[src/rtl/logic_unit_arbiter.sv]
// logic_unit_arbiter: two-requester bitwise logic unit, round-robin ties when LOGIC_ARB_ROUND_ROBIN_EN is defined
module logic_unit_arbiter #(
  parameter int WIDTH = 16
) (
  input  logic             clk,
  input  logic             rst,
  input  logic             req0_valid,
  output logic             req0_ready,
  input  logic [1:0]       req0_op,
  input  logic [WIDTH-1:0] req0_x,
  input  logic [WIDTH-1:0] req0_y,
  input  logic             req1_valid,
  output logic             req1_ready,
  input  logic [1:0]       req1_op,
  input  logic [WIDTH-1:0] req1_x,
  input  logic [WIDTH-1:0] req1_y,
  output logic             rsp_valid,
  output logic             rsp_id,
  output logic [WIDTH-1:0] rsp_data,
  input  logic             rsp_ready,
  output logic             busy
);
  typedef enum logic [1:0] {IDLE, EXEC, RESP} state_t;
  state_t state_q, state_d;
  logic [1:0] op_q, op_d;
  logic [WIDTH-1:0] x_q, x_d, y_q, y_d, rsp_data_q, rsp_data_d, res;
  logic id_q, id_d, gnt1, idle, xfer;
`ifdef LOGIC_ARB_ROUND_ROBIN_EN
  logic last_q, last_d;
  assign gnt1 = req1_valid & (~req0_valid | ~last_q);
`else
  assign gnt1 = req1_valid & ~req0_valid;
`endif
  assign idle       = (state_q == IDLE) & ~rst;
  assign req1_ready = idle & gnt1;
  assign req0_ready = idle & req0_valid & ~gnt1;
  assign xfer       = (req0_valid & req0_ready) | (req1_valid & req1_ready);
  assign res        = op_q[1] ? (op_q[0] ? ~(x_q | y_q) : x_q ^ y_q) : (op_q[0] ? x_q | y_q : x_q & y_q);
  assign rsp_valid  = state_q == RESP;
  assign rsp_id     = id_q;
  assign rsp_data   = rsp_data_q;
  assign busy       = state_q != IDLE;
  always_comb begin
    state_d    = state_q == IDLE ? (xfer ? EXEC : IDLE) : state_q == EXEC ? RESP : (rsp_ready ? IDLE : RESP);
    op_d       = xfer ? (gnt1 ? req1_op : req0_op) : op_q;
    x_d        = xfer ? (gnt1 ? req1_x : req0_x) : x_q;
    y_d        = xfer ? (gnt1 ? req1_y : req0_y) : y_q;
    id_d       = xfer ? gnt1 : id_q;
    rsp_data_d = state_q == EXEC ? res : rsp_data_q;
`ifdef LOGIC_ARB_ROUND_ROBIN_EN
    last_d     = xfer ? gnt1 : last_q;
`endif
  end
  always_ff @(posedge clk) begin
    if (rst) begin
      state_q    <= IDLE;
      op_q       <= '0;
      x_q        <= '0;
      y_q        <= '0;
      id_q       <= 1'b0;
      rsp_data_q <= '0;
`ifdef LOGIC_ARB_ROUND_ROBIN_EN
      last_q     <= 1'b1;
`endif
    end else begin
      state_q    <= state_d;
      op_q       <= op_d;
      x_q        <= x_d;
      y_q        <= y_d;
      id_q       <= id_d;
      rsp_data_q <= rsp_data_d;
`ifdef LOGIC_ARB_ROUND_ROBIN_EN
      last_q     <= last_d;
`endif
    end
  end
endmodule

[config.mk]
export PLATFORM = ihp-sg13g2
export DESIGN_NAME = logic_unit_arbiter
export DESIGN_NICKNAME = d
export VERILOG_FILES = /design/src/rtl/logic_unit_arbiter.sv
export SDC_FILE = /design/constraint.sdc
export NUM_CORES = 1
export LEC_CHECK = 0
export BUFFER_PORTS_ARGS = -buffer_cell sg13g2_buf_2
export CAP_MARGIN = 15
export CORE_ASPECT_RATIO = 1.75
export CORE_MARGIN = 20
export CORE_UTILIZATION = 44
export DETAILED_ROUTE_END_ITERATION = 10
export PLACE_DENSITY_LB_ADDON = 0.08
export SETUP_SLACK_MARGIN = 0.3
export SYNTH_ARGS = -nofsm -noshare
export SYNTH_HDL_FRONTEND = slang
export SYNTH_SLANG_ARGS = --single-unit
[constraint.sdc]
create_clock -name clk -period 2.75 [get_ports clk]
set_clock_uncertainty 0.15 [all_clocks]
set_input_delay 0.275 -clock clk [delete_from_list [all_inputs] [get_ports clk]]
set_output_delay 0.275 -clock clk [all_outputs]
set_load 0.005 [all_outputs]
==> flow_summary.yaml, run 1 <==
status:
  outcome: "complete, no violations"
clock_tree:
  htreeDepth: 3
  clock_latency_ns: 0.18
  clk_pin_slew_ns: 0.03
  numCtsBuffers: 9
  clock_sinks: 53
  root_buffer: "buf_8"
  cts_tree: "done"
  cts_setup_buffers: 0
  cts_buffer_depth: 2
  cts_hold_buffers: 0
  cts_resized: 0
cells_and_area:
  fin_util: 0.552
  antennaDiodeCount: 0
  final_common_cell: "buf_2"
  area_delta_synth_final_pct: 19.9
  final_nets: 587
  most-common-layout-cells: "buf_2, nor2_1, dfrbpq_1, tiehi, mux2_1"
  drive_gt1_frac: 0.247
placed_design:
  place_hpwl_um: 10600
  portBuffers: 93
  gp_routability_congestion: 0.560
floorplan:
  die_h_um: 197
  dieArea_um2: 25600
  row_count: 40
  die_w_um: 130
  nWellTaps: 0
  pin_count: 94
  start_util: 0.460
  coreArea_um2: 13500
routing:
  post-route-drc-count: 0
  firstDrtPassIters: 4
  wl_per_cell_um: 24.8
  finalWirelength_um: 12800
  via_per_inst: 5.42
  vias: 2790
  drtIter0Drc: 152
  ant_nets: 0
flow_run:
  cap_violations: 0
yosys:
  synth_warnings: 1
  ys_seq_area_frac: 0.418
  synth_area_um2: 6220
  synth_area_leaders: "dfrbpq_1, mux2_1, nor2_1"
  synth_area_per_cell_um2: 18.0
  synth_cell_types: 24
  synth_cells: 346
  ys_ff_latch: 53
  synth_top_cell_by_area: "dfrbpq_1"
  netlist.area_leader.share: 0.418
power:
  power_frac_seq: 0.604
  leakagePower_nw: 409
  internal_power_mw: 1.54
  clkPwrFrac: 0.225
  switching_share: 0.200
  power.density_nw_per_um2: 259
  p_switching_mw: 0.386
  vdd_drop_max_v: 0.00248
  p_comb_frac: 0.170
global_route:
  grt.overflow.total: 0
  grt_usage: 0.0711
  antenna_found_initial: 0
  grt_pass1_vias: 2906
  busiest_layer: "Metal2"
  use_metal4: 0
  grt_pass1_wl_um: 19600
  grt_max_degree: 9
  grt_util_metal3: 0.0994
  use_metal2: 0.199
timing:
  worst_pin_slew_ns: 0.246
  fin_setup_tns_ns: 0
  period_needed_ns: 1.54
  relSlewSlack: 0.902
  max_freq_ghz: 0.648
  rsz0062_at_grt: "no"
  drv_fanout: 0
  drv_slew: 0
  setup_viol: 0
  finalHoldViolCount: 0
  fin_crit_sh: 0.561
worst_setup_path:
  cp-start-kind: "flop"
  worstSetupPathType: "flop to flop"
  setup.worst_path.end_class: "flop"
  worstPathMaxFanout: 8
  worstPathArrival_ns: 1.46
  required_ns: 2.66
  r2r_cells: 7
min_path:
  min_path_type: "input pin to flop"
  min_path_cells: 2
final timing paths:
check | startpoint | end | slack [ns]
setup / recovery | op_q[0]$_SDFFE_PP0P_ | rsp_data[4]$_SDFFE_PP0P_ | 1.21
hold / removal | rst | y_q[13]$_SDFFE_PP0P_ | 0.12
setup reg to reg | op_q[0]$_SDFFE_PP0P_ | rsp_data[4]$_SDFFE_PP0P_ | 1.21
hold reg to reg | rsp_id$_SDFFE_PP0P_ | rsp_id$_SDFFE_PP0P_ | 0.14
cell families (layout without fill, tap and decap cells):
| group | Yosys count | count (layout) | synth area share |
|---|---|---|---|
| xor+xnor | 16 | 16 | 0.0374 |
| buf+inv | 28 | 145 | 0.0852 |
| flops | 53 | 53 | 0.418 |
| other cells | 1 | 53 | 0.00117 |
| compound gates | 51 | 51 | 0.0978 |
| mux | 50 | 50 | 0.146 |
| simple gates | 147 | 147 | 0.215 |
cell type report:
class,instances,area (um2)
timing repair buffer,131,1120
clock inverter,3,16.3
multi-input combinational,264,3080
clock buffer,9,212
fill,796,6050
inverter,2,39.9
sequential,53,2600
tie,53,385
flip-flops by register name (all words and copies together) (netlist names):
register / count
rsp_data: 16
x_q: 16
y_q: 16
op_q: 2
state_q: 2
rsp_id: 1
critical path: stages, from the launching register on:
cell,delay (ns)
dfrbpq_1,0.21
buf_1,0.18
buf_1,0.20
buf_1,0.20
xnor2_1,0.10
mux2_1,0.12
a221oi_1,0.17
a21o_1,0.10
Yosys cell counts (all sizes together):
cell and n:
a221oi 16, xnor2 16, and2 3, dfrbpq 53
buf 26, mux2 50, nor2b 4, inv 2
nor3 35, nor2 71, a21o 16, or2 16
tiehi 1, a21oi 19, nand2b 2, nand2 16
per-stage QoR:
step	hold WS, ns	std cells	power [mW]	instance area, um2	setup WS (ns)
floorplan	0.119	398	1.43	6590	1.67
global placement	0.131	503	1.49	7220	1.05
detailed placement	0.137	503	1.51	7220	0.989
CTS	0.104	515	1.95	7450	1.17
global route	0.103	515	2.01	7450	1.10
finish	0.117	515	1.93	7450	1.21
per-layer routing:
metal	up-vias	wire length, um
Metal5	-	0
Metal4	0	452
Metal3	60	5220
Metal2	1205	7080
Metal1	1525	-
power groups by stage:
stage / Combinational [mW] / Sequential [mW] / Clock [mW]
final: 0.328 / 1.16 / 0.434
after detailed placement: 0.330 / 1.18 / 0
after floorplan: 0.272 / 1.16 / 0
after CTS: 0.332 / 1.17 / 0.451
after global routing: 0.366 / 1.17 / 0.476
after global placement: 0.321 / 1.17 / 0
No activity file was read; power rests on OpenSTA's default activity.
==> inputs of run 2 (changes only) <==
- ABC_AREA: default -> 1
- clock period: 2.75 -> 1.3 ns (I/O delays scaled with it)
==> run 2 against run 1 <==
Routed wire length is 9.1% higher. Power is 120% higher. Design area is 16% higher. Die area is 2.0% lower. Largest power group unchanged.
==> flow_summary.yaml, run 2 <==
cells_and_area:
  fillers: 737
  fin_cells: 689
  fin_util: 0.647
  final_common_cell: "nand2_1"
  most-common-layout-cells: "nand2_1, buf_2, a21oi_1"
  area_delta_synth_final_pct: 43.0
  antennaDiodeCount: 0
  drive_gt1_frac: 0.305
  final_nets: 757
  fin_area_um2: 8640
floorplan:
  die_w_um: 129
  pin_count: 94
  nWellTaps: 0
  coreArea_um2: 13400
  dieArea_um2: 25100
  row_count: 40
  start_util: 0.453
  die_h_um: 195
clock_tree:
  cts_tree: "done"
  clock_sinks: 53
  clk_pin_slew_ns: 0.03
  root_buffer: "buf_8"
  numCtsBuffers: 9
  cts_buffer_depth: 2
  clock_latency_ns: 0.18
  htreeDepth: 3
power:
  p_total_mw: 4.18
  vdd_drop_max_v: 0.00351
  power.density_nw_per_um2: 483
  leakagePower_nw: 346
timing:
  whs_ns: 0.0586
  drv_fanout: 0
  rsz0062_at_grt: "yes"
  relSlewSlack: 0.903
  fin_setup_tns_ns: 0
  drv_slew: 0
  max_freq_ghz: 0.895
  period_needed_ns: 1.12
  setup_viol: 0
  worst_pin_slew_ns: 0.243
  finalHoldViolCount: 0
  setup_slack_ns: 0.183
  fin_crit_sh: 0.860
yosys:
  synthTopCellsByCount: "nand2_1, a21oi_1, nor2b_1, dfrbpq_1, nor2_1"
  synth_flop_cell: "dfrbpq_1"
  netlist.area_leader.share: 0.429
  yosysMostFrequentCell: "nand2_1"
  synth_simple_gate_area_share: 0.351
  synth-xor-area-share: 0
  ys_seq_area_frac: 0.429
  synth_comb_area_leader: "simple AND/OR/NAND/NOR gates"
  synth_area_per_cell_um2: 12.5
  synth_area_um2: 6050
  synth_mux_area_frac: 0
  synth_area_leaders: "dfrbpq_1, nand2_1, a21oi_1"
  synth_top_cell_by_area: "dfrbpq_1"
  synth_cell_types: 15
  ys_ff_latch: 53
  synth_cells: 482
  synth-compound-area-share: 0.142
  synth_warnings: 1
routing:
  ant_nets: 0
  wl_per_cell_um: 20.2
  vias: 3473
  firstDrtPassIters: 4
  finalWirelength_um: 13900
  top_layer_used: "Metal5"
  metal3WireLength_um: 5230
  route.metal4.wl_um: 168
  drtIter0Drc: 204
  route.layer.metal2.wl_um: 8500
  via_per_inst: 5.04
  post-route-drc-count: 0
global_route:
  grt.overflow.total: 0
  grt_pass1_wl_um: 21700
  antenna_found_initial: 0
  grt_max_degree: 9
  grt_usage: 0.0769
  grt_pass1_vias: 3412
placed_design:
  place_ws_ns: 0.0291
  dp.cells: 645
  portBuffers: 93
  gp_routability_congestion: 0.546
  place_hpwl_um: 11100
  dpl_cell_area_um2: 7390
flow_run:
  cap_violations: 0
worst_setup_path:
  cp-start-kind: "flop"
  worstPathArrival_ns: 1.01
  worstPathMaxFanout: 5
  setup.worst_path.end_class: "flop"
  required_ns: 1.20
  worstSetupPathType: "flop to flop"
min_path:
  min_path_type: "input pin to flop"
status:
  outcome: "complete, no violations"
run 2: cell count changes after synthesis, moves of 19 or more:
cell     previous run  this run
inv_1               1        32
mux2_1             50         0
nand3_1             0        26
nand2_1            16       141
nor2_1             70        43
nor3_2             19         0
a21oi_1            19        79
nor2b_1             2        61
run 2: repair_timing:
item,CTS,global route
hold buffers,2,0
setup buffers,13,13
resized for setup,75,53
pin swaps,1,28
endpoints found under the hold margin,3,0
setup endpoints to repair,53,55
cloned,0,0
run 2: critical path, cell delays in order, from the launching register on:
cell and delay, ns:
dfrbpq_2 0.19, inv_4 0.03, buf_1 0.07, nand2_2 0.13, buf_1 0.10, nor2_1 0.07, nand3_1 0.15, a21oi_1 0.10
run 2: path summary, 6_finish.rpt:
path / cells past startpoint / start / slack (ns) / endpoint
min reg2reg: 2 / rsp_data[6]$_SDFFE_PP0P_ / 0.15 / rsp_data[6]$_SDFFE_PP0P_
min: 4 / rst / 0.06 / x_q[15]$_SDFFE_PP0P_
max: 7 / state_q[1]$_SDFF_PP0_ / 0.18 / rsp_data[1]$_SDFFE_PP0P_
max reg2reg: 7 / state_q[1]$_SDFF_PP0_ / 0.18 / rsp_data[1]$_SDFFE_PP0P_
run 2: power breakdown:
| part | switching, mW | internal [mW] |
|---|---|---|
| Combinational | 0.406 | 0.410 |
| Sequential | 0.0427 | 2.35 |
| Clock | 0.416 | 0.551 |
| Total | 0.865 | 3.31 |
run 2: per-layer routing:
metal / GRT usage / vias up
Metal1: - / 1925
Metal2: 0.214 / 1497
Metal3: 0.104 / 49
Metal4: 0 / 2
Metal5: 0 / -
run 2: cell families (layout without fill, tap and decap cells):
kind of cell / after synthesis / in the layout
and+or+nand+nor: 271 / 271
AOI/OAI and AO/OA: 94 / 94
buffers and inverters: 63 / 218
DFF: 53 / 53
other: 1 / 53
run 2: cell type report:
class	count	area, um2	share of cell area
clock inverters	3	16.3	0.00189
repair buffers	168	1950	0.226
multi-input cells	365	3220	0.373
tie cells	53	385	0.0445
inverters	34	220	0.0254
flip-flops and latches	53	2600	0.301
clock buffers	13	241	0.0279
==> inputs of run 3 (changes only) <==
==> constraint.sdc (replaced) <==
create_clock -name clk -period 1.3 [get_ports clk]
set_clock_uncertainty 0.15 [all_clocks]
set_input_delay 0.13 -clock clk [delete_from_list [all_inputs] [get_ports clk]]
set_output_delay 0.13 -clock clk [all_outputs]
set_load 0.1 [all_outputs]
==> run 3 against run 2 <==
Fmax is 0.21% higher. Combinational power is 3.9% higher. Final cell count is 2.6% lower. Critical path type is now flop to output port. Design area is 1.1% lower.
==> flow_summary.yaml, run 3 (synthesis results as in run 2) <==
timing:
  max_freq_ghz: 0.897
  fin_crit_sh: 0.858
  drv_fanout: 0
  setup_slack_ns: 0.185
  whs_ns: 0.0596
  finalHoldViolCount: 0
  setup_viol: 0
  worst_pin_slew_ns: 0.221
  period_needed_ns: 1.12
  fin_setup_tns_ns: 0
  relSlewSlack: 0.912
  drv_slew: 0
  rsz0062_at_grt: "yes"
cells_and_area:
  final_common_cell: "buf_2"
  area_delta_synth_final_pct: 41.4
  final_nets: 739
  most-common-layout-cells: "buf_2, nand2_1, a21oi_1"
  fin_area_um2: 8550
  drive_gt1_frac: 0.303
  antennaDiodeCount: 0
placed_design:
  place_hpwl_um: 10200
  dpl_cell_area_um2: 7530
  gp_routability_congestion: 0.595
  place_ws_ns: 0.116
  portBuffers: 93
power:
  p_comb_frac: 0.202
  vdd_drop_max_v: 0.00593
  power.density_nw_per_um2: 490
  power_frac_seq: 0.571
  clkPwrFrac: 0.226
  leakagePower_nw: 356
  p_total_mw: 4.19
  internal_power_mw: 3.29
  switching_share: 0.215
  p_switching_mw: 0.899
global_route:
  antenna_found_initial: 0
  grt_pass1_wl_um: 19800
  grt_pass1_vias: 3382
  grt.overflow.total: 0
  grt_max_degree: 9
  grt_usage: 0.0694
worst_setup_path:
  worstPathMaxFanout: 3
  worstReg2RegStart: "state_q[0]$_SDFF_PP0_"
  required_ns: 1.02
  path_buf_inv: 3
  path_delay_family: "buffers and inverters"
  worstSetupPathType: "flop to output port"
  cp_slowest_cell: "dfrbpq_2"
  reg2reg_to: "y_q[4]$_SDFFE_PP0P_"
  setup.worst_path.end_class: "output port"
  slowest_delay_ns: 0.19
  cp-start-kind: "flop"
  regToRegSetupSlack_ns: 0.22
  r2r_cells: 8
  crit_chain: "inv_2 -> nand3_1 -> buf_2 -> nor2_2 -> buf_16"
  worstPathArrival_ns: 0.84
floorplan:
  nWellTaps: 0
  dieArea_um2: 25100
  pin_count: 94
  start_util: 0.453
  die_h_um: 195
  die_w_um: 129
  coreArea_um2: 13400
  row_count: 40
min_path:
  min_to: "rsp_id$_SDFFE_PP0P_"
  min_path_type: "input pin to flop"
  min_path_cells: 3
  min_from: "rst"
flow_run:
  cap_violations: 0
clock_tree:
  cts_tree: "done"
  root_buffer: "buf_8"
  numCtsBuffers: 9
  clk_pin_slew_ns: 0.03
  htreeDepth: 3
  clock_sinks: 53
  cts_buffer_depth: 2
  clock_latency_ns: 0.18
routing:
  wl_per_cell_um: 18.7
  via_per_inst: 4.85
  firstDrtPassIters: 4
  vias: 3254
  finalWirelength_um: 12500
  route.layer.metal2.wl_um: 6820
  ant_nets: 0
  route.metal4.wl_um: 91
  metal3WireLength_um: 5620
  drtIter0Drc: 96
  post-route-drc-count: 0
status:
  outcome: "complete, no violations"
-- run 3: cell types whose count changed in the layout (fill, tap and decap cells not counted), sizes merged --
cell  previous run  this run
buf            179       161
-- run 3: timing repair --
item,in CTS,in global routing
setup buffers,6,2
pin swaps,2,1
endpoints found under the hold margin,1,0
hold buffers,2,0
setup endpoints to repair,52,56
resized for setup,52,50
-- run 3: worst max-delay path by stage --
stage | startpoint | endpoint | slack (ns) | cells past startpoint
6_report | state_q[0]$_SDFF_PP0_ | req1_ready | 0.18 | 5
5_1_grt | state_q[0]$_SDFF_PP0_ | req1_ready | 0.11 | 5
4_1_cts | state_q[1]$_SDFF_PP0_ | req1_ready | 0.17 | 5
3_5_place_dp | req0_valid | y_q[11]$_SDFFE_PP0P_ | 0.12 | 10
3_3_place_gp | req0_valid | y_q[11]$_SDFFE_PP0P_ | 0.12 | 10
2_1_floorplan | req0_valid | rsp_id$_SDFFE_PP0P_ | 0.11 | 8
-- run 3: metrics by stage --
stage          utilization  instances
6_report             0.640        671
5_1_grt              0.640        671
4_1_cts              0.613        669
3_5_place_dp         0.564        645
3_3_place_gp         0.564        645
2_1_floorplan            -        534
-- run 3: layout make-up --
| cell class | count | area [um2] |
|---|---|---|
| Inverter | 34 | 238 |
| Timing Repair Buffer | 150 | 1820 |
| Clock buffer | 13 | 241 |
| Clock inverter | 3 | 16.3 |
| Fill cell | 728 | 4800 |
| Tie cell | 53 | 385 |
| Multi-Input combinational cell | 365 | 3250 |
| Sequential cell | 53 | 2600 |
-- run 3: power by group through the flow --
| stage | Sequential, mW | Clock [mW] | Combinational [mW] |
|---|---|---|---|
| global route | 2.40 | 1.03 | 0.928 |
| CTS | 2.39 | 0.976 | 0.758 |
| detailed placement | 2.41 | 0 | 0.666 |
| floorplan | 2.44 | 0 | 0.454 |
| global placement | 2.41 | 0 | 0.653 |
| finish | 2.39 | 0.948 | 0.848 |
-- run 3: per-layer routing --
metal   vias up  GRT usage  part of all wire
Metal5        -          0                 0
Metal4        0          0            0.0073
Metal2     1340      0.166              0.54
Metal3       26      0.116              0.45
Metal1     1888          -                 -
-- run 3: worst min-delay path: cells and delay by family --
kind | cells | cell delay (ns)
buf+inv | 2 | 0.17
simple gates | 1 | 0.05
